The PDK used here is IHP SG13G2 with a modified .lib file: the timing, capacitance and power values were changed, while the .lef, .gds and wire RC files are unchanged. All results below are for the modified .lib, and differ from what the original PDK gives.

<file path="config.mk">
export PLATFORM = ihp-sg13g2
export DESIGN_NAME = alu_arbiter_flat
export DESIGN_NICKNAME = d
export VERILOG_FILES = /design/src/rtl/alu_arbiter_if.sv /design/src/rtl/alu_arbiter.sv /design/src/flat_wrapper.sv
export SDC_FILE = /design/constraint.sdc
export NUM_CORES = 1
export LEC_CHECK = 0
export ABC_AREA = 1
export BUFFER_PORTS_ARGS = -buffer_cell sg13g2_buf_4
export CAP_MARGIN = 20
export CORE_MARGIN = 22
export CORE_UTILIZATION = 45
export CTS_CLUSTER_DIAMETER = 120
export DETAILED_ROUTE_END_ITERATION = 10
export GPL_TIMING_DRIVEN = 0
export LIB_FILES = /design/modified/sg13g2_stdcell_typ_1p20V_25C.lib
export PLACE_DENSITY = 0.71
export SYNTH_ARGS = -nofsm -noshare
export SYNTH_HDL_FRONTEND = slang
export SYNTH_SLANG_ARGS = --single-unit
</file>
<file path="constraint.sdc">
create_clock -name clk -period 1.5 [get_ports clk]
set_input_delay 0.45 -clock clk [delete_from_list [all_inputs] [get_ports clk]]
set_output_delay 0.45 -clock clk [all_outputs]
set_load 0.005 [all_outputs]
</file>
<file path="src/rtl/alu_arbiter_if.sv">
// -----------------------------------------------------------------------------
// alu_arbiter_if
//   Bundles every bus signal around alu_arbiter: two command requesters, the
//   ALU operand/result pins, the tagged response channel and the status
//   outputs (sticky parity error, completed-operation counter).
//
//   modport master : the arbiter side. It grants requesters, drives the ALU
//                    and sources responses.
//   modport slave  : the environment side. It holds the requesters, the ALU
//                    instance and the response consumer.
//
//   Signals
//     r0_valid/r0_ready, r0_a, r0_b, r0_sel : requester 0 command channel
//     r1_valid/r1_ready, r1_a, r1_b, r1_sel : requester 1 command channel
//     alu_a, alu_b, alu_sel                 : operands/opcode to the ALU
//     alu_res, alu_par                      : ALU result and its parity bit
//     rsp_valid/rsp_ready, rsp_id, rsp_data,
//     rsp_par, rsp_err                      : response channel
//     par_err                               : sticky parity-mismatch flag
//     op_count                              : completed responses (wraps)
// -----------------------------------------------------------------------------
interface alu_arbiter_if #(
  parameter int CNT_W = 16
);
  // Requester 0
  logic             r0_valid;
  logic             r0_ready;
  logic [3:0]       r0_a;
  logic [3:0]       r0_b;
  logic [2:0]       r0_sel;
  // Requester 1
  logic             r1_valid;
  logic             r1_ready;
  logic [3:0]       r1_a;
  logic [3:0]       r1_b;
  logic [2:0]       r1_sel;
  // ALU pins
  logic [3:0]       alu_a;
  logic [3:0]       alu_b;
  logic [2:0]       alu_sel;
  logic [7:0]       alu_res;
  logic             alu_par;
  // Response channel
  logic             rsp_valid;
  logic             rsp_ready;
  logic             rsp_id;
  logic [7:0]       rsp_data;
  logic             rsp_par;
  logic             rsp_err;
  // Status
  logic             par_err;
  logic [CNT_W-1:0] op_count;

  modport master (
    input  r0_valid, r0_a, r0_b, r0_sel,
    output r0_ready,
    input  r1_valid, r1_a, r1_b, r1_sel,
    output r1_ready,
    output alu_a, alu_b, alu_sel,
    input  alu_res, alu_par,
    output rsp_valid, rsp_id, rsp_data, rsp_par, rsp_err,
    input  rsp_ready,
    output par_err, op_count
  );

  modport slave (
    output r0_valid, r0_a, r0_b, r0_sel,
    input  r0_ready,
    output r1_valid, r1_a, r1_b, r1_sel,
    input  r1_ready,
    input  alu_a, alu_b, alu_sel,
    output alu_res, alu_par,
    input  rsp_valid, rsp_id, rsp_data, rsp_par, rsp_err,
    output rsp_ready,
    input  par_err, op_count
  );
endinterface

</file>
<file path="src/rtl/alu_arbiter.sv">
// -----------------------------------------------------------------------------
// alu_arbiter
//   Round-robin arbiter and sequencer sharing one combinational 4-bit ALU
//   (8-bit result plus parity) between two requesters.
//
//   Flow: IDLE grants one requester (valid/ready handshake) and latches its
//   command onto the ALU pins. ISSUE holds the ALU inputs for SETTLE_CYCLES
//   cycles, then captures result and parity and checks the parity. RESP
//   presents a tagged response until the consumer takes it. A divide-by-zero
//   command (sel 3'b110 with b == 0) bypasses ISSUE and answers with rsp_err.
//
//   Parameters
//     SETTLE_CYCLES : cycles the ALU inputs are held before capture (1..15)
//     CNT_W         : width of the completed-operation counter
//
//   Ports
//     clk  : system clock, rising edge
//     rst  : synchronous active-high reset
//     bus  : alu_arbiter_if.master carrying requester, ALU, response and
//            status signals (see alu_arbiter_if.sv)
// -----------------------------------------------------------------------------
module alu_arbiter #(
  parameter int SETTLE_CYCLES = 1,
  parameter int CNT_W         = 16
) (
  input  logic            clk,
  input  logic            rst,
  alu_arbiter_if.master   bus
);

  if (SETTLE_CYCLES < 1 || SETTLE_CYCLES > 15) begin : g_bad_settle
    $error("alu_arbiter: SETTLE_CYCLES must lie in 1..15");
  end

  localparam logic [3:0] SETTLE_LAST = 4'(SETTLE_CYCLES - 1);

  typedef enum logic [1:0] {
    IDLE  = 2'd0,
    ISSUE = 2'd1,
    RESP  = 2'd2
  } state_t;

  // Divide opcode with a zero divisor is refused without touching the ALU.
  function automatic logic is_reject(input logic [2:0] sel, input logic [3:0] b);
    return (sel == 3'b110) && (b == 4'd0);
  endfunction

  // The ALU claims alu_par is the XOR of its result; flag any disagreement.
  function automatic logic parity_bad(input logic [7:0] res, input logic par);
    return (^res) != par;
  endfunction

  state_t           state_q;
  logic             last_grant_q;
  logic [3:0]       wait_q;
  logic [3:0]       alu_a_q;
  logic [3:0]       alu_b_q;
  logic [2:0]       alu_sel_q;
  logic             rsp_valid_q;
  logic             rsp_id_q;
  logic [7:0]       rsp_data_q;
  logic             rsp_par_q;
  logic             rsp_err_q;
  logic             par_err_q;
  logic [CNT_W-1:0] op_count_q;

  logic             grant1;
  logic             r0_ready;
  logic             r1_ready;
  logic             accept;
  logic [3:0]       cmd_a_d;
  logic [3:0]       cmd_b_d;
  logic [2:0]       cmd_sel_d;

  // Grant is a pure function of the valids and the previous winner: a lone
  // valid always wins, a tie goes to whoever did not win last time. Ready is
  // suppressed while rst is high so a reset cycle never completes a handshake.
  always_comb begin
    grant1 = 1'b0;
    if (bus.r0_valid && bus.r1_valid) begin
      grant1 = ~last_grant_q;
    end else begin
      grant1 = bus.r1_valid;
    end

    r0_ready = 1'b0;
    r1_ready = 1'b0;
    if ((state_q == IDLE) && !rst) begin
      r0_ready = bus.r0_valid && !grant1;
      r1_ready = bus.r1_valid &&  grant1;
    end
    accept = r0_ready || r1_ready;

    cmd_a_d   = bus.r0_a;
    cmd_b_d   = bus.r0_b;
    cmd_sel_d = bus.r0_sel;
    if (grant1) begin
      cmd_a_d   = bus.r1_a;
      cmd_b_d   = bus.r1_b;
      cmd_sel_d = bus.r1_sel;
    end
  end

  always_ff @(posedge clk) begin
    if (rst) begin
      state_q      <= IDLE;
      last_grant_q <= 1'b1;
      wait_q       <= 4'd0;
      alu_a_q      <= 4'd0;
      alu_b_q      <= 4'd0;
      alu_sel_q    <= 3'd0;
      rsp_valid_q  <= 1'b0;
      rsp_id_q     <= 1'b0;
      rsp_data_q   <= 8'd0;
      rsp_par_q    <= 1'b0;
      rsp_err_q    <= 1'b0;
      par_err_q    <= 1'b0;
      op_count_q   <= '0;
    end else begin
      case (state_q)
        IDLE: begin
          if (accept) begin
            alu_a_q      <= cmd_a_d;
            alu_b_q      <= cmd_b_d;
            alu_sel_q    <= cmd_sel_d;
            rsp_id_q     <= grant1;
            last_grant_q <= grant1;
            if (is_reject(cmd_sel_d, cmd_b_d)) begin
              rsp_data_q  <= 8'd0;
              rsp_par_q   <= 1'b0;
              rsp_err_q   <= 1'b1;
              rsp_valid_q <= 1'b1;
              state_q     <= RESP;
            end else begin
              wait_q  <= SETTLE_LAST;
              state_q <= ISSUE;
            end
          end
        end

        ISSUE: begin
          // wait_q counts the remaining settle cycles after this one.
          if (wait_q == 4'd0) begin
            rsp_data_q  <= bus.alu_res;
            rsp_par_q   <= bus.alu_par;
            rsp_err_q   <= 1'b0;
            rsp_valid_q <= 1'b1;
            if (parity_bad(bus.alu_res, bus.alu_par)) begin
              par_err_q <= 1'b1;
            end
            state_q <= RESP;
          end else begin
            wait_q <= wait_q - 4'd1;
          end
        end

        RESP: begin
          if (bus.rsp_ready) begin
            rsp_valid_q <= 1'b0;
            op_count_q  <= op_count_q + CNT_W'(1);
            state_q     <= IDLE;
          end
        end

        default: begin
          state_q     <= IDLE;
          rsp_valid_q <= 1'b0;
        end
      endcase
    end
  end

  assign bus.r0_ready  = r0_ready;
  assign bus.r1_ready  = r1_ready;
  assign bus.alu_a     = alu_a_q;
  assign bus.alu_b     = alu_b_q;
  assign bus.alu_sel   = alu_sel_q;
  assign bus.rsp_valid = rsp_valid_q;
  assign bus.rsp_id    = rsp_id_q;
  assign bus.rsp_data  = rsp_data_q;
  assign bus.rsp_par   = rsp_par_q;
  assign bus.rsp_err   = rsp_err_q;
  assign bus.par_err   = par_err_q;
  assign bus.op_count  = op_count_q;

endmodule

</file>
<file path="src/flat_wrapper.sv">
// flat-port wrapper written by rule: the top's interface ports become plain ports
module alu_arbiter_flat 
#(
  parameter int SETTLE_CYCLES = 1,
  parameter int CNT_W         = 16
)
  (clk, rst, bus_r0_valid, bus_r0_a, bus_r0_b, bus_r0_sel, bus_r0_ready, bus_r1_valid, bus_r1_a, bus_r1_b, bus_r1_sel, bus_r1_ready, bus_alu_a, bus_alu_b, bus_alu_sel, bus_alu_res, bus_alu_par, bus_rsp_valid, bus_rsp_id, bus_rsp_data, bus_rsp_par, bus_rsp_err, bus_rsp_ready, bus_par_err, bus_op_count);
  alu_arbiter_if #(.CNT_W(CNT_W)) bus_i ();
  input  logic clk;
  input  logic rst;
  input wire logic [$bits(bus_i.r0_valid)-1:0] bus_r0_valid;
  input wire logic [$bits(bus_i.r0_a)-1:0] bus_r0_a;
  input wire logic [$bits(bus_i.r0_b)-1:0] bus_r0_b;
  input wire logic [$bits(bus_i.r0_sel)-1:0] bus_r0_sel;
  output wire logic [$bits(bus_i.r0_ready)-1:0] bus_r0_ready;
  input wire logic [$bits(bus_i.r1_valid)-1:0] bus_r1_valid;
  input wire logic [$bits(bus_i.r1_a)-1:0] bus_r1_a;
  input wire logic [$bits(bus_i.r1_b)-1:0] bus_r1_b;
  input wire logic [$bits(bus_i.r1_sel)-1:0] bus_r1_sel;
  output wire logic [$bits(bus_i.r1_ready)-1:0] bus_r1_ready;
  output wire logic [$bits(bus_i.alu_a)-1:0] bus_alu_a;
  output wire logic [$bits(bus_i.alu_b)-1:0] bus_alu_b;
  output wire logic [$bits(bus_i.alu_sel)-1:0] bus_alu_sel;
  input wire logic [$bits(bus_i.alu_res)-1:0] bus_alu_res;
  input wire logic [$bits(bus_i.alu_par)-1:0] bus_alu_par;
  output wire logic [$bits(bus_i.rsp_valid)-1:0] bus_rsp_valid;
  output wire logic [$bits(bus_i.rsp_id)-1:0] bus_rsp_id;
  output wire logic [$bits(bus_i.rsp_data)-1:0] bus_rsp_data;
  output wire logic [$bits(bus_i.rsp_par)-1:0] bus_rsp_par;
  output wire logic [$bits(bus_i.rsp_err)-1:0] bus_rsp_err;
  input wire logic [$bits(bus_i.rsp_ready)-1:0] bus_rsp_ready;
  output wire logic [$bits(bus_i.par_err)-1:0] bus_par_err;
  output wire logic [$bits(bus_i.op_count)-1:0] bus_op_count;
  assign bus_i.r0_valid = bus_r0_valid;
  assign bus_i.r0_a = bus_r0_a;
  assign bus_i.r0_b = bus_r0_b;
  assign bus_i.r0_sel = bus_r0_sel;
  assign bus_r0_ready = bus_i.r0_ready;
  assign bus_i.r1_valid = bus_r1_valid;
  assign bus_i.r1_a = bus_r1_a;
  assign bus_i.r1_b = bus_r1_b;
  assign bus_i.r1_sel = bus_r1_sel;
  assign bus_r1_ready = bus_i.r1_ready;
  assign bus_alu_a = bus_i.alu_a;
  assign bus_alu_b = bus_i.alu_b;
  assign bus_alu_sel = bus_i.alu_sel;
  assign bus_i.alu_res = bus_alu_res;
  assign bus_i.alu_par = bus_alu_par;
  assign bus_rsp_valid = bus_i.rsp_valid;
  assign bus_rsp_id = bus_i.rsp_id;
  assign bus_rsp_data = bus_i.rsp_data;
  assign bus_rsp_par = bus_i.rsp_par;
  assign bus_rsp_err = bus_i.rsp_err;
  assign bus_i.rsp_ready = bus_rsp_ready;
  assign bus_par_err = bus_i.par_err;
  assign bus_op_count = bus_i.op_count;
  alu_arbiter #(.SETTLE_CYCLES(SETTLE_CYCLES), .CNT_W(CNT_W)) u_core (.clk(clk), .rst(rst), .bus(bus_i));
endmodule
</file>
<file path="ihp-sg13g2_excerpts/config.mk">
# Some lines of ihp-sg13g2/config.mk
# The design's config.mk overrides what is set with ?=.
export DONT_USE_CELLS += \
sg13g2_lgcp_1 \
sg13g2_sighold \
sg13g2_slgcp_1 \
sg13g2_dfrbp_2
export MIN_ROUTING_LAYER    ?= Metal2
export MAX_ROUTING_LAYER    ?= Metal5
</file>
<file path="ihp-sg13g2_excerpts/tech.lef">
# Some lines of ihp-sg13g2/lef/sg13g2_tech.lef
LAYER Metal2
  TYPE ROUTING ;
  DIRECTION VERTICAL ;
  PITCH 0.48 ;
  WIDTH 0.20 ;
END Metal2
LAYER Metal3
  TYPE ROUTING ;
  DIRECTION HORIZONTAL ;
  PITCH 0.42 ;
  WIDTH 0.20 ;
END Metal3
LAYER Metal4
  TYPE ROUTING ;
  DIRECTION VERTICAL ;
  PITCH 0.48 ;
  WIDTH 0.20 ;
END Metal4
LAYER Metal5
  TYPE ROUTING ;
  DIRECTION HORIZONTAL ;
  PITCH 0.42 ;
  WIDTH 0.20 ;
END Metal5
# Some lines of ihp-sg13g2/lef/sg13g2_stdcell.lef
SITE CoreSite
  CLASS CORE ;
  SIZE 0.48 BY 3.78 ;
END CoreSite
</file>
<file path="ihp-sg13g2_excerpts/setRC.tcl">
# Some lines of ihp-sg13g2/setRC.tcl
# kohm/um and pF/um, for estimates until the routed wires are extracted.
set_layer_rc -layer Metal2 -resistance 2.53519E-03 -capacitance 1.69121E-04
set_layer_rc -layer Metal3 -resistance 1.54329E-03 -capacitance 1.82832E-04
set_layer_rc -layer Metal4 -resistance 6.31424E-04 -capacitance 1.66454E-04
set_layer_rc -layer Metal5 -resistance 6.84051E-04 -capacitance 8.57431E-05
set_wire_rc -signal -resistance 2.07259E-03 -capacitance 1.73072E-04
set_wire_rc -clock -resistance 2.48603E-03 -capacitance 1.44812E-04
</file>
<file path="ihp-sg13g2_excerpts/modified/cells.lib">
/* Modified .lib (not the original IHP SG13G2 values) */
/* Excerpt of the modified library that the flow read. It holds, for a selection of cell families,
   the type with the most total area after synthesis of run 1. Some cells of the worst setup path
   after layout of run 1 are included. Delay tables are given for some arcs of that path, cut to the
   rows and columns near its slews and loads. Of an arc's conditions, only those that set its delay
   on the path are kept. The other tables are samples, cut to their first index points. Everything
   else is left out. */
/* /design/modified/sg13g2_stdcell_typ_1p20V_25C.lib (modified) */
library (sg13g2_stdcell_typ_1p20V_25C) {
  delay_model : table_lookup;
  capacitive_load_unit (1,pf);
  leakage_power_unit : "1pW";
  time_unit : "1ns";
  voltage_unit : "1V";
  nom_voltage : 1.2;
  power_lut_template (POWER_7x7ds1) {
    variable_1 : input_transition_time;
    variable_2 : total_output_net_capacitance;
  }
  lu_table_template (TIMING_DELAY_7x7ds1) {
    variable_1 : input_net_transition;
    variable_2 : total_output_net_capacitance;
  }
  power_lut_template (passive_POWER_7x1ds1) {
    variable_1 : input_transition_time;
  }
  cell (sg13g2_a21oi_1) {
    area : 9.072;
    cell_leakage_power : 87.0025;
    pin (Y) {
      direction : "output";
      function : "!((A1*A2)+B1)";
      timing () {
        related_pin : "B1";
        timing_sense : negative_unate;
        timing_type : combinational;
        when : "(A1 * !A2)";
        cell_rise (TIMING_DELAY_7x7ds1) {
          index_1 ("0.0186, 0.0966");
          index_2 ("0.001, 0.0234, 0.039");
          values ( \
            "0.0677053, 0.272159, 0.410744", \
            "0.109356, 0.326072, 0.465036" \
          );
        }
      }
    }
    pin (A1) {
      direction : "input";
      capacitance : 0.00259197;
      rise_capacitance : 0.00256789;
      fall_capacitance : 0.00261605;
    }
    pin (A2) {
      direction : "input";
      capacitance : 0.00262256;
      rise_capacitance : 0.00266241;
      fall_capacitance : 0.00258272;
    }
    pin (B1) {
      direction : "input";
      capacitance : 0.00247533;
      rise_capacitance : 0.00253597;
      fall_capacitance : 0.0024147;
    }
  }
  cell (sg13g2_and2_1) {
    area : 9.072;
    cell_leakage_power : 178.893;
    pin (X) {
      direction : "output";
      function : "(A*B)";
      timing () {
        related_pin : "A";
        timing_sense : positive_unate;
        timing_type : combinational;
        cell_rise (TIMING_DELAY_7x7ds1) {
          index_1 ("0.0186, 0.0966, 0.174");
          index_2 ("0.001, 0.0234, 0.039");
          values ( \
            "0.0875127, 0.178308, 0.235996", \
            "0.130003, 0.222083, 0.279671", \
            "0.157887, 0.251057, 0.308943" \
          );
        }
      }
    }
    pin (A) {
      direction : "input";
      capacitance : 0.0021866;
      rise_capacitance : 0.00218816;
      fall_capacitance : 0.00218504;
    }
    pin (B) {
      direction : "input";
      capacitance : 0.00218106;
      rise_capacitance : 0.00222697;
      fall_capacitance : 0.00213516;
    }
  }
  cell (sg13g2_buf_16) {
    area : 45.36;
    pin (X) {
      direction : "output";
      function : "A";
      timing () {
        related_pin : "A";
        timing_sense : positive_unate;
        timing_type : combinational;
        cell_fall (TIMING_DELAY_7x7ds1) {
          index_1 ("0.0186, 0.0966");
          index_2 ("0.001, 0.3744");
          values ( \
            "0.0675415, 0.138629", \
            "0.107168, 0.17964" \
          );
        }
      }
    }
    pin (A) {
      direction : "input";
      capacitance : 0.0121054;
      rise_capacitance : 0.0123084;
      fall_capacitance : 0.0119024;
    }
  }
  cell (sg13g2_buf_8) {
    area : 23.5872;
    cell_leakage_power : 1004.4;
    pin (X) {
      direction : "output";
      function : "A";
    }
    pin (A) {
      direction : "input";
      capacitance : 0.0060817;
      rise_capacitance : 0.00618328;
      fall_capacitance : 0.00598013;
    }
  }
  cell (sg13g2_dfrbpq_1) {
    area : 48.9888;
    cell_leakage_power : 801.51;
    pin (Q) {
      direction : "output";
      function : "IQ";
    }
    pin (CLK) {
      direction : "input";
      capacitance : 0.00288047;
      rise_capacitance : 0.00308812;
      fall_capacitance : 0.0026382;
      internal_power () {
        rise_power (passive_POWER_7x1ds1) {
          index_1 ("0.0186, 0.0966, 0.174");
          values ( \
            "0.0111573, 0.0107671, 0.0107938" \
          );
        }
      }
    }
    pin (D) {
      direction : "input";
      capacitance : 0.0014764;
      rise_capacitance : 0.00146591;
      fall_capacitance : 0.00148691;
    }
    pin (RESET_B) {
      direction : "input";
      capacitance : 0.00529013;
      rise_capacitance : 0.00530045;
      fall_capacitance : 0.00528152;
    }
    ff (IQ,IQN) {
      clear : "RESET_B'";
      clocked_on : "CLK";
      next_state : "D";
    }
  }
  cell (sg13g2_dfrbpq_2) {
    area : 50.8032;
    pin (Q) {
      direction : "output";
      function : "IQ";
      timing () {
        related_pin : "CLK";
        timing_sense : non_unate;
        timing_type : rising_edge;
        cell_fall (TIMING_DELAY_7x7ds1) {
          index_1 ("0.0186, 0.0966");
          index_2 ("0.001, 0.0468");
          values ( \
            "0.243522, 0.334587", \
            "0.298385, 0.389344" \
          );
        }
      }
    }
    pin (CLK) {
      direction : "input";
      capacitance : 0.00289022;
      rise_capacitance : 0.00309823;
      fall_capacitance : 0.00264754;
    }
    pin (D) {
      direction : "input";
      capacitance : 0.00148021;
      rise_capacitance : 0.00146986;
      fall_capacitance : 0.00149057;
    }
    pin (RESET_B) {
      direction : "input";
      capacitance : 0.00533595;
      rise_capacitance : 0.00534672;
      fall_capacitance : 0.00532697;
    }
    ff (IQ,IQN) {
      clear : "RESET_B'";
      clocked_on : "CLK";
      next_state : "D";
    }
  }
  cell (sg13g2_inv_1) {
    area : 5.4432;
    cell_leakage_power : 48.5125;
    pin (Y) {
      direction : "output";
      function : "!(A)";
      timing () {
        related_pin : "A";
        timing_sense : negative_unate;
        timing_type : combinational;
        cell_rise (TIMING_DELAY_7x7ds1) {
          index_1 ("0.0186, 0.0966");
          index_2 ("0.001, 0.0234, 0.039");
          values ( \
            "0.0285849, 0.118007, 0.17811", \
            "0.0553684, 0.177057, 0.239555" \
          );
        }
      }
    }
    pin (A) {
      direction : "input";
      capacitance : 0.00266673;
      rise_capacitance : 0.00271486;
      fall_capacitance : 0.00261861;
    }
  }
  cell (sg13g2_mux2_1) {
    area : 18.144;
    cell_leakage_power : 192.144;
    pin (X) {
      direction : "output";
      function : "(!S*A0)+(S*A1)";
      timing () {
        related_pin : "A0";
        timing_sense : positive_unate;
        timing_type : combinational;
        cell_rise (TIMING_DELAY_7x7ds1) {
          index_1 ("0.0186, 0.0966, 0.174");
          index_2 ("0.001, 0.0234");
          values ( \
            "0.0754296, 0.142855", \
            "0.109336, 0.177079", \
            "0.13241, 0.201005" \
          );
        }
      }
    }
    pin (A0) {
      direction : "input";
      capacitance : 0.00280836;
      rise_capacitance : 0.00285124;
      fall_capacitance : 0.00276546;
    }
    pin (A1) {
      direction : "input";
      capacitance : 0.00291346;
      rise_capacitance : 0.00295617;
      fall_capacitance : 0.00287074;
    }
    pin (S) {
      direction : "input";
      capacitance : 0.00510081;
      rise_capacitance : 0.00514756;
      fall_capacitance : 0.00505407;
    }
  }
  cell (sg13g2_nand2_1) {
    area : 7.2576;
    cell_leakage_power : 125.931;
    pin (Y) {
      direction : "output";
      function : "!(A*B)";
      internal_power () {
        related_pin : "B";
        rise_power (POWER_7x7ds1) {
          index_1 ("0.0186, 0.0966");
          index_2 ("0.001, 0.0234");
          values ( \
            "0.00186061, 0.00200133", \
            "0.0017151, 0.00187149" \
          );
        }
      }
    }
    pin (A) {
      direction : "input";
      capacitance : 0.00251076;
      rise_capacitance : 0.00254705;
      fall_capacitance : 0.00247447;
    }
    pin (B) {
      direction : "input";
      capacitance : 0.00259096;
      rise_capacitance : 0.00269355;
      fall_capacitance : 0.00248837;
    }
  }
  cell (sg13g2_nand2_2) {
    area : 10.8864;
    pin (Y) {
      direction : "output";
      function : "!(A*B)";
      timing () {
        related_pin : "A";
        timing_sense : negative_unate;
        timing_type : combinational;
        cell_rise (TIMING_DELAY_7x7ds1) {
          index_1 ("0.0186, 0.0966");
          index_2 ("0.001, 0.0468, 0.078");
          values ( \
            "0.017787, 0.075423, 0.113157", \
            "0.0339056, 0.112536, 0.15158" \
          );
        }
      }
    }
    pin (A) {
      direction : "input";
      capacitance : 0.00486471;
      rise_capacitance : 0.00494527;
      fall_capacitance : 0.00478416;
    }
    pin (B) {
      direction : "input";
      capacitance : 0.00497042;
      rise_capacitance : 0.00517851;
      fall_capacitance : 0.00476234;
    }
  }
  cell (sg13g2_nor2_1) {
    area : 7.2576;
    cell_leakage_power : 78.7773;
    pin (Y) {
      direction : "output";
      function : "!(A+B)";
      internal_power () {
        related_pin : "B";
        rise_power (POWER_7x7ds1) {
          index_1 ("0.0186, 0.0966");
          index_2 ("0.001, 0.0234");
          values ( \
            "0.0015888, 0.00188597", \
            "0.00152947, 0.00170581" \
          );
        }
      }
    }
    pin (A) {
      direction : "input";
      capacitance : 0.00237173;
      rise_capacitance : 0.0023495;
      fall_capacitance : 0.00239396;
    }
    pin (B) {
      direction : "input";
      capacitance : 0.00227687;
      rise_capacitance : 0.00233436;
      fall_capacitance : 0.00221937;
    }
  }
  cell (sg13g2_nor2_2) {
    area : 10.8864;
    pin (Y) {
      direction : "output";
      function : "!(A+B)";
      timing () {
        related_pin : "B";
        timing_sense : negative_unate;
        timing_type : combinational;
        cell_rise (TIMING_DELAY_7x7ds1) {
          index_1 ("0.0186, 0.0966");
          index_2 ("0.001, 0.0234");
          values ( \
            "0.0316821, 0.101304", \
            "0.0526166, 0.135907" \
          );
        }
      }
    }
    pin (A) {
      direction : "input";
      capacitance : 0.00452659;
      rise_capacitance : 0.00449093;
      fall_capacitance : 0.00456225;
    }
    pin (B) {
      direction : "input";
      capacitance : 0.00437137;
      rise_capacitance : 0.00448587;
      fall_capacitance : 0.00425686;
    }
  }
  cell (sg13g2_o21ai_1) {
    area : 9.072;
    cell_leakage_power : 141.837;
    pin (Y) {
      direction : "output";
      function : "!((A1+A2)*B1)";
      timing () {
        related_pin : "A2";
        timing_sense : negative_unate;
        timing_type : combinational;
        cell_rise (TIMING_DELAY_7x7ds1) {
          index_1 ("0.0186, 0.0966");
          index_2 ("0.001, 0.0234");
          values ( \
            "0.0888954, 0.328873", \
            "0.133604, 0.383028" \
          );
        }
      }
    }
    pin (A1) {
      direction : "input";
      capacitance : 0.00273096;
      rise_capacitance : 0.00280599;
      fall_capacitance : 0.00265593;
    }
    pin (A2) {
      direction : "input";
      capacitance : 0.00270589;
      rise_capacitance : 0.00285731;
      fall_capacitance : 0.00255446;
    }
    pin (B1) {
      direction : "input";
      capacitance : 0.0025998;
      rise_capacitance : 0.00267269;
      fall_capacitance : 0.00252691;
    }
  }
  cell (sg13g2_tiehi) {
    area : 7.2576;
    cell_leakage_power : 71.4213;
    pin (L_HI) {
      direction : "output";
      function : "1";
    }
  }
  cell (sg13g2_xnor2_1) {
    area : 14.5152;
    cell_leakage_power : 212.296;
    pin (Y) {
      direction : "output";
      function : "!(A^B)";
      timing () {
        related_pin : "A";
        timing_sense : non_unate;
        timing_type : combinational;
        cell_rise (TIMING_DELAY_7x7ds1) {
          index_1 ("0.0186, 0.0966");
          index_2 ("0.001, 0.0234");
          values ( \
            "0.0805062, 0.275894", \
            "0.121268, 0.323503" \
          );
        }
      }
    }
    pin (A) {
      direction : "input";
      capacitance : 0.00404769;
      rise_capacitance : 0.00407159;
      fall_capacitance : 0.00402379;
    }
    pin (B) {
      direction : "input";
      capacitance : 0.00366358;
      rise_capacitance : 0.00367892;
      fall_capacitance : 0.00364825;
    }
  }
}
</file>
The following results are with the modified .lib, not the original.
# Word level (Yosys, flattened, before mapping)
# Cells that the tools add are included.
[word_totals]
in_bits = 36
wordCells = 76
regBits = 47
out_inout_bits = 42
[op_classes]
mux = 30
n_reduce_logical = 20
eq_ne = 10
add_sub_neg = 2
bitwise_logic = 1
[ops]
columns = ["operator", "n"]
rows = [
  ["$mux W8", 3],
  ["$mux W4", 5],
  ["$add A16 B1 Y16 const B", 1],
  ["$pmux W8 S2", 1],
  ["$reduce_and A4 Y1", 3],
  ["$mux W1", 11],
  ["$logic_not A4 Y1", 2],
  ["$mux W2", 4],
  ["$ne A2 B2 Y1 const B", 4],
  ["$pmux W4 S2", 1],
  ["$reduce_xor A8 Y1", 1],
  ["$pmux W2 S3", 1],
  ["$reduce_and A3 Y1", 2],
  ["$logic_and A1 B1 Y1", 5],
  ["$ne A2 B1 Y1 const B", 2],
  ["$pmux W1 S2", 2],
  ["$reduce_and A2 Y1", 2],
  ["$sub A4 B1 Y4 const B", 1],
  ["$eq A3 B3 Y1 const B", 1],
  ["$mux W3", 1],
  ["$pmux W1 S3", 1],
  ["$eq A2 B1 Y1 const B", 1],
  ["$eq A2 B2 Y1 const B", 1],
  ["$logic_not A1 Y1", 2],
  ["5 further kinds", 5],
]

# Depth between registers and ports, before layout
# Gate-level depths: netlist of run 1.
[logic_depth]
depth_word = 8
depth_mapped = 15
depth_no_buf = 15

# Least setup slack after synthesis of run 1
# Ideal clock, no wire load.
[synth_path]
path_kind = "input to register"
start = "in bus_r0_valid"
end = "reg u_core.rsp_data_q[0], in the netlist u_core.bus.rsp_data[0]"
cell_stages = 14
required_ns = 1.330
setup_time_ns = 0.170
slack_ns = 0.065
n_path_buf = 2
arrival_ns = 1.265
path_cell_list = "nand2_2 nand2_2 buf_8 o21ai_1 nand2_1 nor2_2 nand2_1 nand2_2 nand2_2 buf_8 nand2_1 nand2_1 nand2_1 inv_2"
[synth_via]
elab_chain_cells = 8
word_cells_on_any_way = 16
classes_between = "3 x eq/ne; 5 x mux; 8 x reduce/logical"
[synth_rtl]
columns = ["element", "line", "source"]
rows = [
  ["start, declared", "flat_wrapper.sv:11", "input wire logic [$bits(bus_i.r0_valid)-1:0] bus_r0_valid;"],
  ["parallel branches: the longest is 7 deep, another holds $mux W3", "--", ""],
  ["$reduce_and A4 Y1 (no source line) *", "--", ""],
  ["end signal, assigned", "alu_arbiter.sv:144", "rsp_data_q <= bus.alu_res;"],
  ["end, declared", "alu_arbiter.sv:61", "logic [7:0] rsp_data_q;"],
]
# Every way passes the cells marked *.
# A chain may end at the register's enable or synchronous reset.

# Worst setup path in the final report of run 1
[layout_path]
start = "reg u_core.last_grant_q"
end = "reg u_core.wait_q[2]"
[layout_via]
elab_chain_cells = 8
word_cells_on_any_way = 16
classes_between = "3 x eq/ne; 5 x mux; 1 x bitwise; 7 x reduce/logical"
[layout_rtl]
columns = ["element", "line", "source"]
rows = [
  ["start, declared", "alu_arbiter.sv:54", "logic last_grant_q;"],
  ["start signal, assigned", "alu_arbiter.sv:127", "last_grant_q <= grant1;"],
  ["$not A1 Y1 *", "alu_arbiter.sv:81", "grant1 = ~last_grant_q;"],
  ["$mux W1 *", "alu_arbiter.sv:80", "if (bus.r0_valid && bus.r1_valid) begin"],
  ["parallel branches: the longest is 5 deep, another holds $mux W3", "--", ""],
  ["$reduce_and A4 Y1 (no source line) *", "--", ""],
  ["end signal, assigned", "alu_arbiter.sv:153", "wait_q <= wait_q - 4'd1;"],
  ["end, declared", "alu_arbiter.sv:55", "logic [3:0] wait_q;"],
]
# Marks and branches as above.

# The excerpt's cells in the synthesized netlist of run 1
[synth_cell_usage]
columns = ["cell", "n", "area_um2"]
rows = [
  ["dfrbpq_1", 47, 2302.5],
  ["nand2_1", 79, 573.4],
  ["nor2_1", 46, 333.8],
  ["inv_1", 24, 130.6],
  ["a21oi_1", 13, 117.9],
  ["buf_8", 5, 117.9],
  ["nand2_2", 7, 76.2],
  ["o21ai_1", 8, 72.6],
  ["xnor2_1", 5, 72.6],
  ["nor2_2", 4, 43.5],
  ["mux2_1", 2, 36.3],
  ["and2_1", 2, 18.1],
  ["tiehi", 1, 7.3],
  ["types not in the excerpt (13)", 69, 671.3],
  ["total", 312, 4574.1],
]

# Worst setup path after layout of run 1, arc by arc
# Extracted parasitics: loads include the wires, and delays are computed at the effective capacitance, not at the whole load.
[layout_launch]
path_kind = "register to register"
launch_clk_at_ns = 0.2400
[layout_path_arcs]
columns = ["cell", "pins", "edges", "input_wire_delay_ns", "in_slew_ns", "fanout", "output_load_pF", "cell_delay_ns"]
rows = [
  ["dfrbpq_2", "CLK->Q", "rise->fall", 0.0000, 0.0536, 2, 0.0108, 0.2876],
  ["nand2_2", "A->Y", "fall->rise", 0.0001, 0.0440, 1, 0.0070, 0.0315],
  ["nand2_2", "A->Y", "rise->fall", 0.0001, 0.0248, 4, 0.0152, 0.0531],
  ["buf_8", "A->X", "fall->fall", 0.0001, 0.0485, 2, 0.0216, 0.0905],
  ["buf_16", "A->X", "fall->fall", 0.0002, 0.0260, 8, 0.0364, 0.0780],
  ["o21ai_1", "A2->Y", "fall->rise", 0.0003, 0.0243, 2, 0.0069, 0.1556],
  ["nand2_1", "A->Y", "rise->fall", 0.0001, 0.1535, 1, 0.0080, 0.0894],
  ["nor2_2", "B->Y", "fall->rise", 0.0001, 0.0671, 2, 0.0104, 0.0776],
  ["buf_1", "A->X", "rise->rise", 0.0002, 0.0672, 1, 0.0033, 0.0826],
  ["nand3_1", "A->Y", "rise->fall", 0.0000, 0.0270, 4, 0.0160, 0.1203],
  ["buf_1", "A->X", "fall->fall", 0.0003, 0.1329, 1, 0.0053, 0.1132],
  ["nand3_1", "A->Y", "fall->rise", 0.0001, 0.0317, 1, 0.0032, 0.0315],
  ["nand2_1", "A->Y", "rise->fall", 0.0000, 0.0385, 1, 0.0029, 0.0387],
  ["a21oi_1", "B1->Y", "fall->rise", 0.0000, 0.0393, 1, 0.0020, 0.0885],
]
[layout_capture]
arrival_ns = 1.5795
required_ns = 1.5497
slack_ns = -0.0298

The following results are with the modified .lib, not the original.
==> flow_metrics.env, run 1 <==
export IMPL_status="finished with violations"
export IMPL_violations="negative setup slack"
export IMPL_metal3_usage_pct=11.1
export IMPL_yosysWarnings=1
export IMPL_die_h_um=145
export IMPL_fp_row_count=26
export IMPL_final_area_um2=6910
export IMPL_worstSetupPathType="reg2reg"
export IMPL_cts_tree="done"
export IMPL_netlist_top_cells_area="dfrbpq_1, nand2_1, nor2_1"
export IMPL_drt_first_iter_violations=74
export IMPL_globalplace_congestion=0.598
export IMPL_crit_path_max_incr_delay_ns=0.29
export IMPL_cp_start_kind="flip-flop"
export IMPL_drt_vias_per_instance=4.81
export IMPL_arrival_ns=1.58
export IMPL_numClockSinks=47
export IMPL_p_sw_share_pct=17.7
export IMPL_netlist_area_um2=4570
export IMPL_vias=2393
export IMPL_fin_cells=498
export IMPL_wl_metal2_um=5460
export IMPL_fanout_violations=0
export IMPL_grt_setup_unrepaired="yes"
export IMPL_slew_headroom_pct=91.5
export IMPL_grt_pass1_vias=2460
export IMPL_yosys_cell_count_top_type="nand2_1"
export IMPL_area_growth_pct=51.0
export IMPL_power_mw=2.81
export IMPL_synth_distinct_cells=26
export IMPL_syn_avg_cell_area_um2=14.7
export IMPL_grt_util_all_layers_pct=6.61
export IMPL_io_buffer_count=76
export IMPL_timing_hold_worst_path_depth=2
export IMPL_dpl_hpwl_um=7930
export IMPL_clockPowerShare_pct=18.5
export IMPL_synth_seq_area_share_pct=50.3
export IMPL_fin_crit_sh_pct=102
export IMPL_p_leak_nw=303
export IMPL_dieArea_um2=21000
export IMPL_cp_required_ns=1.55
export IMPL_hold_viol_final=0
export IMPL_numCtsBuffers=9
export IMPL_grt_antenna_before_repair=0
export IMPL_maxCapViolations=0
export IMPL_clkTransAtPathRegs_ns=0.05
export IMPL_die_x_um=145
export IMPL_min_period_ns=1.53
export IMPL_synth_top_area_share_pct=50.3
export IMPL_tightest_slew_ns=0.214
export IMPL_taps=0
export IMPL_switchingPower_mw=0.496
export IMPL_synth_cells=312
export IMPL_design_core_area_um2=9860
export IMPL_num_antenna_cells=0
export IMPL_sequentialPowerShare_pct=64.6
export IMPL_clk_latency_ns=0.24
export IMPL_max_freq_ghz=0.654
export IMPL_cp_slowest_cell="dfrbpq_2"
export IMPL_place_inst=444
export IMPL_pwr_share_comb_pct=16.9
export IMPL_boundaryPins=78
export IMPL_first_pass_iters=4
export IMPL_final_setup_viol_count=2
export IMPL_cts_hold_buffers=0
export IMPL_worst_setup_path_end_kind="flip-flop"
export IMPL_h_tree_depth=3
export IMPL_peakVddDrop_uv=6090
export IMPL_crit_fanout=8
export IMPL_powerDensity_nw_per_um2=407
export IMPL_report_final_slew_viol_count=0
export IMPL_path_cells="nand2_2 > nand2_2 > buf_8 > buf_16 > o21ai_1 > nand2_1 > nor2_2 > buf_1 > nand3_1 > buf_1 > nand3_1 > nand2_1 > a21oi_1"
export IMPL_ys_flop_type="dfrbpq_1"
export IMPL_metal4RoutedLength_um=97
export IMPL_fin_ws_ns=-0.0298
export IMPL_hold_class="in2reg"
export IMPL_finClkSkew_ns=0.00676
export IMPL_place_ws_ns=-0.653
export IMPL_reg2reg_depth=13
export IMPL_overflow=0
export IMPL_synthTopCellsByCount="nand2_1, dfrbpq_1, nor2_1"
export IMPL_routed_wirelength_um=10300
export IMPL_wire_per_inst_um=20.6
export IMPL_p_int_mw=2.32
export IMPL_use_metal2_pct=15.9
export IMPL_dr_wl_metal3_um=4700
export IMPL_yosys_area_top_type="dfrbpq_1"
export IMPL_cts_path_max_buffers=2
export IMPL_antenna_left=0
export IMPL_placed_area_um2=6080
export IMPL_grt_first_pass_wirelength_um=15600
export IMPL_ys_seq_elements=47
export IMPL_start_util_pct=46.4
export IMPL_grt_util_metal4_pct=0
export IMPL_fin_nets=535
export IMPL_drive_gt1_share_pct=35.1
export IMPL_grt_busiest_layer="Metal2"
export IMPL_fillerInstances=494
export IMPL_grt_max_degree=9
export IMPL_cts_root_buf="buf_4"
export IMPL_final_core_util_pct=70.0
export IMPL_drc=0
[cells by family after synthesis]
logic type                count (synthesis)  synth area share (%)
AOI/OAI and AO/OA                        21                  4.17
xor gates and xnor gates                  7                  2.22
buffers and inverters                    41                  7.89
DFF                                      47                  50.3
muxes                                     2                 0.793
other                                     1                 0.159
and+or+nand+nor                         193                  34.4
[through the flow]
step	hold slack, ns	setup TNS, ns
2_1_floorplan	0.360	0
3_3_place_gp	0.362	-2.84
3_5_place_dp	0.370	-13.57
4_1_cts	0.355	0
5_1_grt	0.348	-1.63
6_report	0.371	-0.0409
[power by group through the flow]
stage                     Combinational, mW  Clock [mW]  Sequential, mW
after floorplan                       0.191           0            1.84
after global placement                0.358           0            1.84
after detailed placement              0.374           0            1.84
after CTS                             0.425       0.540            1.81
after global routing                  0.527       0.575            1.82
final                                 0.476       0.519            1.82
[state kept, by name, indices dropped and copies added, names as in the netlist]
name	cells
u_core.bus.rsp_id	1
u_core.last_grant_q	1
u_core.bus.rsp_valid	1
u_core.bus.alu_b	4
u_core.bus.par_err	1
u_core.wait_q	4
u_core.state_q	2
u_core.bus.alu_sel	3
u_core.bus.alu_a	4
u_core.bus.rsp_data	8
u_core.bus.rsp_par	1
u_core.bus.rsp_err	1
u_core.bus.op_count	16
[metal layers]
| metal | share of wire, % | vias to the layer above |
|---|---|---|
| Metal3 | 46 | 25 |
| Metal2 | 53 | 1018 |
| Metal4 | 0.95 | 0 |
| Metal5 | 0 | - |
| Metal1 | - | 1350 |
[what timing repair did]
item	CTS	global route
resized for setup	26	49
setup buffers	27	24
gates cloned	0	0
pin swaps	7	12
setup endpoints to repair	29	31
[cell type report]
type	instances	area, µm²	area share (%)
multi-input cells	223	2050	29.6
flip-flops and latches	47	2310	33.5
clock buffers	10	145	2.10
plain buffers	9	161	2.34
repair buffers	130	1680	24.3
tie cells	47	341	4.94
inverters	32	220	3.18
[worst max-delay path, delay by kind of cell (launching register included)]
family	cells	cell delay, ns
AO/OA/AOI/OAI	2	0.25
AND/OR/NAND/NOR	7	0.44
flip-flops	1	0.29
buffers and inverters	4	0.36
[worst paths after layout]
| path | start | end | slack (ns) |
|---|---|---|---|
| setup / recovery | u_core.last_grant_q$_SDFFE_PP1P_ | u_core.wait_q[2]$_SDFFE_PP0P_ | -0.03 |
| hold / removal | rst | u_core.bus.op_count[9]$_SDFFE_PP0P_ | 0.37 |
| setup reg to reg | u_core.last_grant_q$_SDFFE_PP1P_ | u_core.wait_q[2]$_SDFFE_PP0P_ | -0.03 |
| hold reg to reg | u_core.bus.rsp_valid$_SDFFE_PP0P_ | u_core.bus.rsp_valid$_SDFFE_PP0P_ | 0.39 |
[cell usage in the layout, fill, tap and decap left out, drive strengths merged]
cell / synthesis / final
nor2b: 10 / 10
dfrbpq: 47 / 47
nand4: 5 / 5
nor2: 50 / 50
nand2b: 7 / 7
tiehi: 1 / 47
xor2: 2 / 2
inv: 32 / 32
nand2: 86 / 86
nand3: 13 / 13
o21ai: 8 / 8
nand3b: 1 / 1
and2: 2 / 2
buf: 9 / 149
nor3: 19 / 19
mux2: 2 / 2
xnor2: 5 / 5
a21oi: 13 / 13
(Power assumes the default switching activity.)
==> run 2, diff against run 1 <==
--- a/config.mk
+++ b/config.mk
@@ -9,12 +9,12 @@
 export BUFFER_PORTS_ARGS = -buffer_cell sg13g2_buf_4
 export CAP_MARGIN = 20
 export CORE_MARGIN = 22
-export CORE_UTILIZATION = 45
+export CORE_UTILIZATION = 38
 export CTS_CLUSTER_DIAMETER = 120
 export DETAILED_ROUTE_END_ITERATION = 10
 export GPL_TIMING_DRIVEN = 0
 export LIB_FILES = /design/modified/sg13g2_stdcell_typ_1p20V_25C.lib
-export PLACE_DENSITY = 0.71
+export SETUP_SLACK_MARGIN = 0.15
 export SYNTH_ARGS = -nofsm -noshare
 export SYNTH_HDL_FRONTEND = slang
 export SYNTH_SLANG_ARGS = --single-unit
The following results are with the modified .lib, not the original.
==> run 2 against run 1 <==
- the run still ends with negative setup slack unresolved
- final cell count is 4.0% higher
- global-route usage decreased by 0.44 points
- critical endpoint is now u_core.bus.rsp_data[7]$_SDFFE_PP0P_
- combinational power up 27%
- sequential power about the same
==> flow_metrics.env, run 2 (synthesized netlist as in run 1, its figures left out) <==
export IMPL_status="finished with violations"
export IMPL_violations="negative setup slack"
export IMPL_p_leak_nw=403
export IMPL_powerDensity_nw_per_um2=392
export IMPL_finClkSkew_ns=0.00788
export IMPL_grt_util_all_layers_pct=6.17
export IMPL_final_area_um2=7530
export IMPL_final_core_util_pct=65.0
export IMPL_tightest_slew_ns=0.226
export IMPL_drive_gt1_share_pct=42.3
export IMPL_numClockSinks=47
export IMPL_drt_vias_per_instance=4.72
export IMPL_maxCapViolations=0
export IMPL_start_util_pct=39.5
export IMPL_die_h_um=154
export IMPL_cp_required_ns=1.58
export IMPL_hold_viol_final=0
export IMPL_grt_max_degree=9
export IMPL_fin_crit_sh_pct=105
export IMPL_grt_antenna_before_repair=0
export IMPL_reg2reg_depth=17
export IMPL_fin_nets=555
export IMPL_cp_start_kind="primary input"
export IMPL_fin_ws_ns=-0.0732
export IMPL_area_growth_pct=64.7
export IMPL_report_final_slew_viol_count=0
export IMPL_die_x_um=154
export IMPL_clkTransAtPathRegs_ns=0.05
export IMPL_drc=0
export IMPL_routed_wirelength_um=11200
export IMPL_grt_pass1_vias=2522
export IMPL_layout_commonest_cell="buf_4"
export IMPL_taps=0
export IMPL_min_period_ns=1.57
export IMPL_boundaryPins=78
export IMPL_vias=2446
export IMPL_cts_tree="done"
export IMPL_r2r_setup_slack_ns=-0.07
export IMPL_numCtsBuffers=9
export IMPL_first_pass_iters=4
export IMPL_final_setup_viol_count=18
export IMPL_antenna_left=0
export IMPL_cts_path_max_buffers=2
export IMPL_slew_headroom_pct=91.0
export IMPL_cts_root_buf="buf_4"
export IMPL_largest_reg_flops=16
export IMPL_timing_hold_ws_ns=0.343
export IMPL_place_inst=444
export IMPL_fillerInstances=611
export IMPL_overflow=0
export IMPL_worstSetupPathType="in2reg"
export IMPL_globalplace_congestion=0.573
export IMPL_fp_row_count=28
export IMPL_grt_first_pass_wirelength_um=16100
export IMPL_dieArea_um2=23600
export IMPL_clk_latency_ns=0.24
export IMPL_design_core_area_um2=11600
export IMPL_hold_class="in2reg"
export IMPL_wire_per_inst_um=21.7
export IMPL_place_ws_ns=-0.625
export IMPL_multi_input_area_um2=2180
export IMPL_drt_first_iter_violations=106
export IMPL_dpl_hpwl_um=8140
export IMPL_cts_hold_buffers=0
export IMPL_placed_area_um2=6110
export IMPL_timing_hold_worst_path_depth=2
export IMPL_io_buffer_count=76
export IMPL_max_freq_ghz=0.636
export IMPL_fanout_violations=0
export IMPL_layout_common_cells="buf_4, buf_1, nand2_1"
export IMPL_crit_fanout=8
export IMPL_h_tree_depth=3
export IMPL_arrival_ns=1.65
export IMPL_fin_cells=518
export IMPL_num_antenna_cells=0
export IMPL_seqCellArea_um2=2310
export IMPL_peakVddDrop_uv=3800
export IMPL_grt_setup_unrepaired="yes"
export IMPL_worst_setup_path_end_kind="flip-flop"
-- run 2: worst paths after layout --
check / to / from
worst max-delay path: u_core.bus.rsp_data[7]$_SDFFE_PP0P_ / bus_r0_valid
worst min-delay path: u_core.bus.op_count[9]$_SDFFE_PP0P_ / rst
worst max register to register: u_core.bus.rsp_data[7]$_SDFFE_PP0P_ / u_core.last_grant_q$_SDFFE_PP1P_
worst min register to register: u_core.bus.rsp_valid$_SDFFE_PP0P_ / u_core.bus.rsp_valid$_SDFFE_PP0P_
-- run 2: final cells by class --
type / count / share of cell area (%)
Buffer: 9 / 2.67
Timing Repair Buffer: 150 / 27.7
Sequential cell: 47 / 30.7
Inverter: 32 / 3.56
Tie cell: 47 / 4.53
Clock buffer: 10 / 1.93
Multi-Input combinational cell: 223 / 28.9
-- run 2: metrics by stage --
step,setup TNS [ns],power [mW]
2_1_floorplan,0,2.03
3_3_place_gp,-3.55,2.20
3_5_place_dp,-12.70,2.22
4_1_cts,0,2.83
5_1_grt,-2.68,3.07
6_report,-0.891,2.95
-- run 2: timing repair --
item                                    4_1_cts  5_1_grt
resized for setup                            60       74
pin swaps                                    12       17
setup buffers                                39       25
endpoints found under the setup margin       35       37
-- run 2: worst max-delay path, cell delays in order --
cell,delay (ns)
buf_4,0.07
nand2_2,0.03
nand2_2,0.07
buf_8,0.10
buf_16,0.08
mux2_1,0.14
nand2b_1,0.07
nor2_2,0.09
buf_1,0.10
nand2_2,0.05
nand2_2,0.04
nand2_2,0.06
buf_8,0.09
buf_16,0.08
nand2_1,0.03
nand2_2,0.04
nand2_2,0.03
inv_2,0.03
-- run 2: where the power goes --
| group | internal [mW] | total [mW] | switching [mW] |
|---|---|---|---|
| sequential | 1.79 | 1.82 | 0.0246 |
| clock | 0.252 | 0.529 | 0.276 |
| combinational | 0.364 | 0.605 | 0.241 |
| total | 2.41 | 2.95 | 0.541 |
-- run 2: layer usage --
metal | routed length, µm | global-route usage (%) | share of wire (%)
Metal4 | 90 | 0 | 0.80
Metal5 | 0 | 0 | 0
Metal2 | 5980 | 14.4 | 53
Metal3 | 5170 | 10.7 | 46
==> run 3, diff against run 2 <==
--- a/config.mk
+++ b/config.mk
@@ -6,12 +6,13 @@
 export NUM_CORES = 1
 export LEC_CHECK = 0
 export ABC_AREA = 1
-export BUFFER_PORTS_ARGS = -buffer_cell sg13g2_buf_4
+export BUFFER_PORTS_ARGS = -buffer_cell sg13g2_buf_2
 export CAP_MARGIN = 20
 export CORE_MARGIN = 22
 export CORE_UTILIZATION = 38
 export CTS_CLUSTER_DIAMETER = 120
 export DETAILED_ROUTE_END_ITERATION = 10
+export GPL_ROUTABILITY_DRIVEN = 0
 export GPL_TIMING_DRIVEN = 0
 export LIB_FILES = /design/modified/sg13g2_stdcell_typ_1p20V_25C.lib
 export SETUP_SLACK_MARGIN = 0.15
The following results are with the modified .lib, not the original.
==> run 3 against run 2 <==
- the flow still finishes with violations (negative setup slack)
- clock skew shrank 0.0031 ns
- total power shrank 5.8%
- flip-flop and latch count is the same
- clock power shrank 2%
- die area is the same
==> flow_metrics.env, run 3 (synthesized netlist as in run 1, its figures left out) <==
export IMPL_status="finished with violations"
export IMPL_violations="negative setup slack"
export IMPL_antenna_left=0
export IMPL_h_tree_depth=3
export IMPL_arrival_ns=1.58
export IMPL_cts_tree="done"
export IMPL_grt_antenna_before_repair=0
export IMPL_drt_first_iter_violations=150
export IMPL_cts_path_max_buffers=2
export IMPL_wire_per_inst_um=20.8
export IMPL_layout_common_cells="buf_2, nand2_1, buf_1"
export IMPL_maxCapViolations=0
export IMPL_drc=0
export IMPL_finClkSkew_ns=0.00474
export IMPL_max_freq_ghz=0.658
export IMPL_final_setup_viol_count=2
export IMPL_numCtsBuffers=9
export IMPL_fin_ws_ns=-0.0209
export IMPL_taps=0
export IMPL_grt_util_all_layers_pct=6.02
export IMPL_grt_setup_unrepaired="yes"
export IMPL_boundaryPins=78
export IMPL_timing_hold_ws_ns=0.347
export IMPL_routed_wirelength_um=10600
export IMPL_drive_gt1_share_pct=37.5
export IMPL_report_final_slew_viol_count=0
export IMPL_overflow=0
export IMPL_cp_required_ns=1.56
export IMPL_final_core_util_pct=57.8
export IMPL_final_setup_tns_ns=-0.0240
export IMPL_slew_headroom_pct=91.5
export IMPL_clk_latency_ns=0.24
export IMPL_p_leak_nw=434
export IMPL_crit_fanout=7
export IMPL_grt_max_degree=9
export IMPL_design_core_area_um2=11600
export IMPL_area_growth_pct=46.3
export IMPL_numClockSinks=47
export IMPL_num_antenna_cells=0
export IMPL_fin_nets=544
export IMPL_fp_row_count=28
export IMPL_largest_reg_flops=16
export IMPL_hold_viol_final=0
export IMPL_worst_setup_path_end_kind="flip-flop"
export IMPL_worstSetupPathType="reg2reg"
export IMPL_grt_first_pass_wirelength_um=15900
export IMPL_powerDensity_nw_per_um2=416
export IMPL_first_pass_iters=4
export IMPL_fillerInstances=672
export IMPL_min_period_ns=1.52
export IMPL_fin_crit_sh_pct=101
export IMPL_cp_start_kind="flip-flop"
export IMPL_io_buffer_count=76
export IMPL_path_cells="nand2_2 > nand2_2 > buf_8 > buf_16 > nand2_2 > o21ai_1 > buf_1 > buf_1 > buf_1 > buf_1 > buf_1 > buf_1 > buf_1 > buf_2 > nor2_2 > nor3_2"
export IMPL_cts_root_buf="buf_4"
export IMPL_fanout_violations=0
export IMPL_peakVddDrop_uv=8340
export IMPL_dpl_hpwl_um=8050
export IMPL_dieArea_um2=23600
export IMPL_crit_path_max_incr_delay_ns=0.29
export IMPL_path_common_cell="buf_1"
export IMPL_start_util_pct=39.5
export IMPL_grt_pass1_vias=2514
export IMPL_place_ws_ns=-0.597
export IMPL_clkTransAtPathRegs_ns=0.05
export IMPL_vias=2389
export IMPL_drt_vias_per_instance=4.71
export IMPL_cp_slowest_cell="dfrbpq_2"
export IMPL_layout_commonest_cell="buf_2"
export IMPL_die_x_um=154
export IMPL_tightest_slew_ns=0.214
export IMPL_hold_class="in2reg"
export IMPL_die_h_um=154
-- run 3: path summary, 6_finish.rpt --
path	startpoint	to	slack, ns	depth (start not counted)
hold / removal	rst	u_core.bus.op_count[9]$_SDFFE_PP0P_	0.35	2
hold reg to reg	u_core.bus.rsp_id$_SDFFE_PP0P_	u_core.bus.rsp_id$_SDFFE_PP0P_	0.38	2
setup reg to reg	u_core.last_grant_q$_SDFFE_PP1P_	u_core.bus.alu_sel[2]$_SDFFE_PP0P_	-0.02	16
setup / recovery	u_core.last_grant_q$_SDFFE_PP1P_	u_core.bus.alu_sel[2]$_SDFFE_PP0P_	-0.02	16
-- run 3: stage by stage --
stage                     power, mW  cell area [µm²]  std cells
after floorplan                2.03             4930        358
after global placement         2.15             5620        434
after detailed placement       2.17             5690        444
after CTS                      2.80             6520        494
after global routing           2.90             6690        507
final                          2.78             6690        507
-- run 3: per-layer routing --
metal	routed length (µm)	part of all wire, %	up-vias	track usage [%]
Metal1	-	-	1360	-
Metal2	5640	53	1013	14.2
Metal3	4850	46	16	10.3
Metal4	79	0.75	0	0
Metal5	0	0	-	0
-- run 3: layout make-up --
cell class / count / area (µm²) / share of cell area, %
Multi-Input combinational cell: 223 / 2110 / 31.5
Buffer: 9 / 180 / 2.68
Sequential cell: 47 / 2310 / 34.6
Tie cell: 47 / 341 / 5.10
Timing Repair Buffer: 139 / 1360 / 20.4
Inverter: 32 / 241 / 3.61
Clock buffer: 10 / 145 / 2.17
-- run 3: power by group --
part           internal [mW]  switching [mW]
combinational          0.236           0.209
clock                  0.252           0.267
sequential              1.79          0.0229
-- run 3: critical path: cells and delay by family, from the launching register on --
kind / cells / cell delay [ns]
buf+inv: 10 / 0.71
flops: 1 / 0.29
simple gates: 5 / 0.25
compound gates: 1 / 0.08
-- run 3: timing repair --
action / CTS / global route
gates cloned: 0 / 0
pin swaps: 13 / 12
hold buffers: 0 / 0
setup buffers: 40 / 13
endpoints found under the setup margin: 35 / 31
resized for setup: 75 / 16
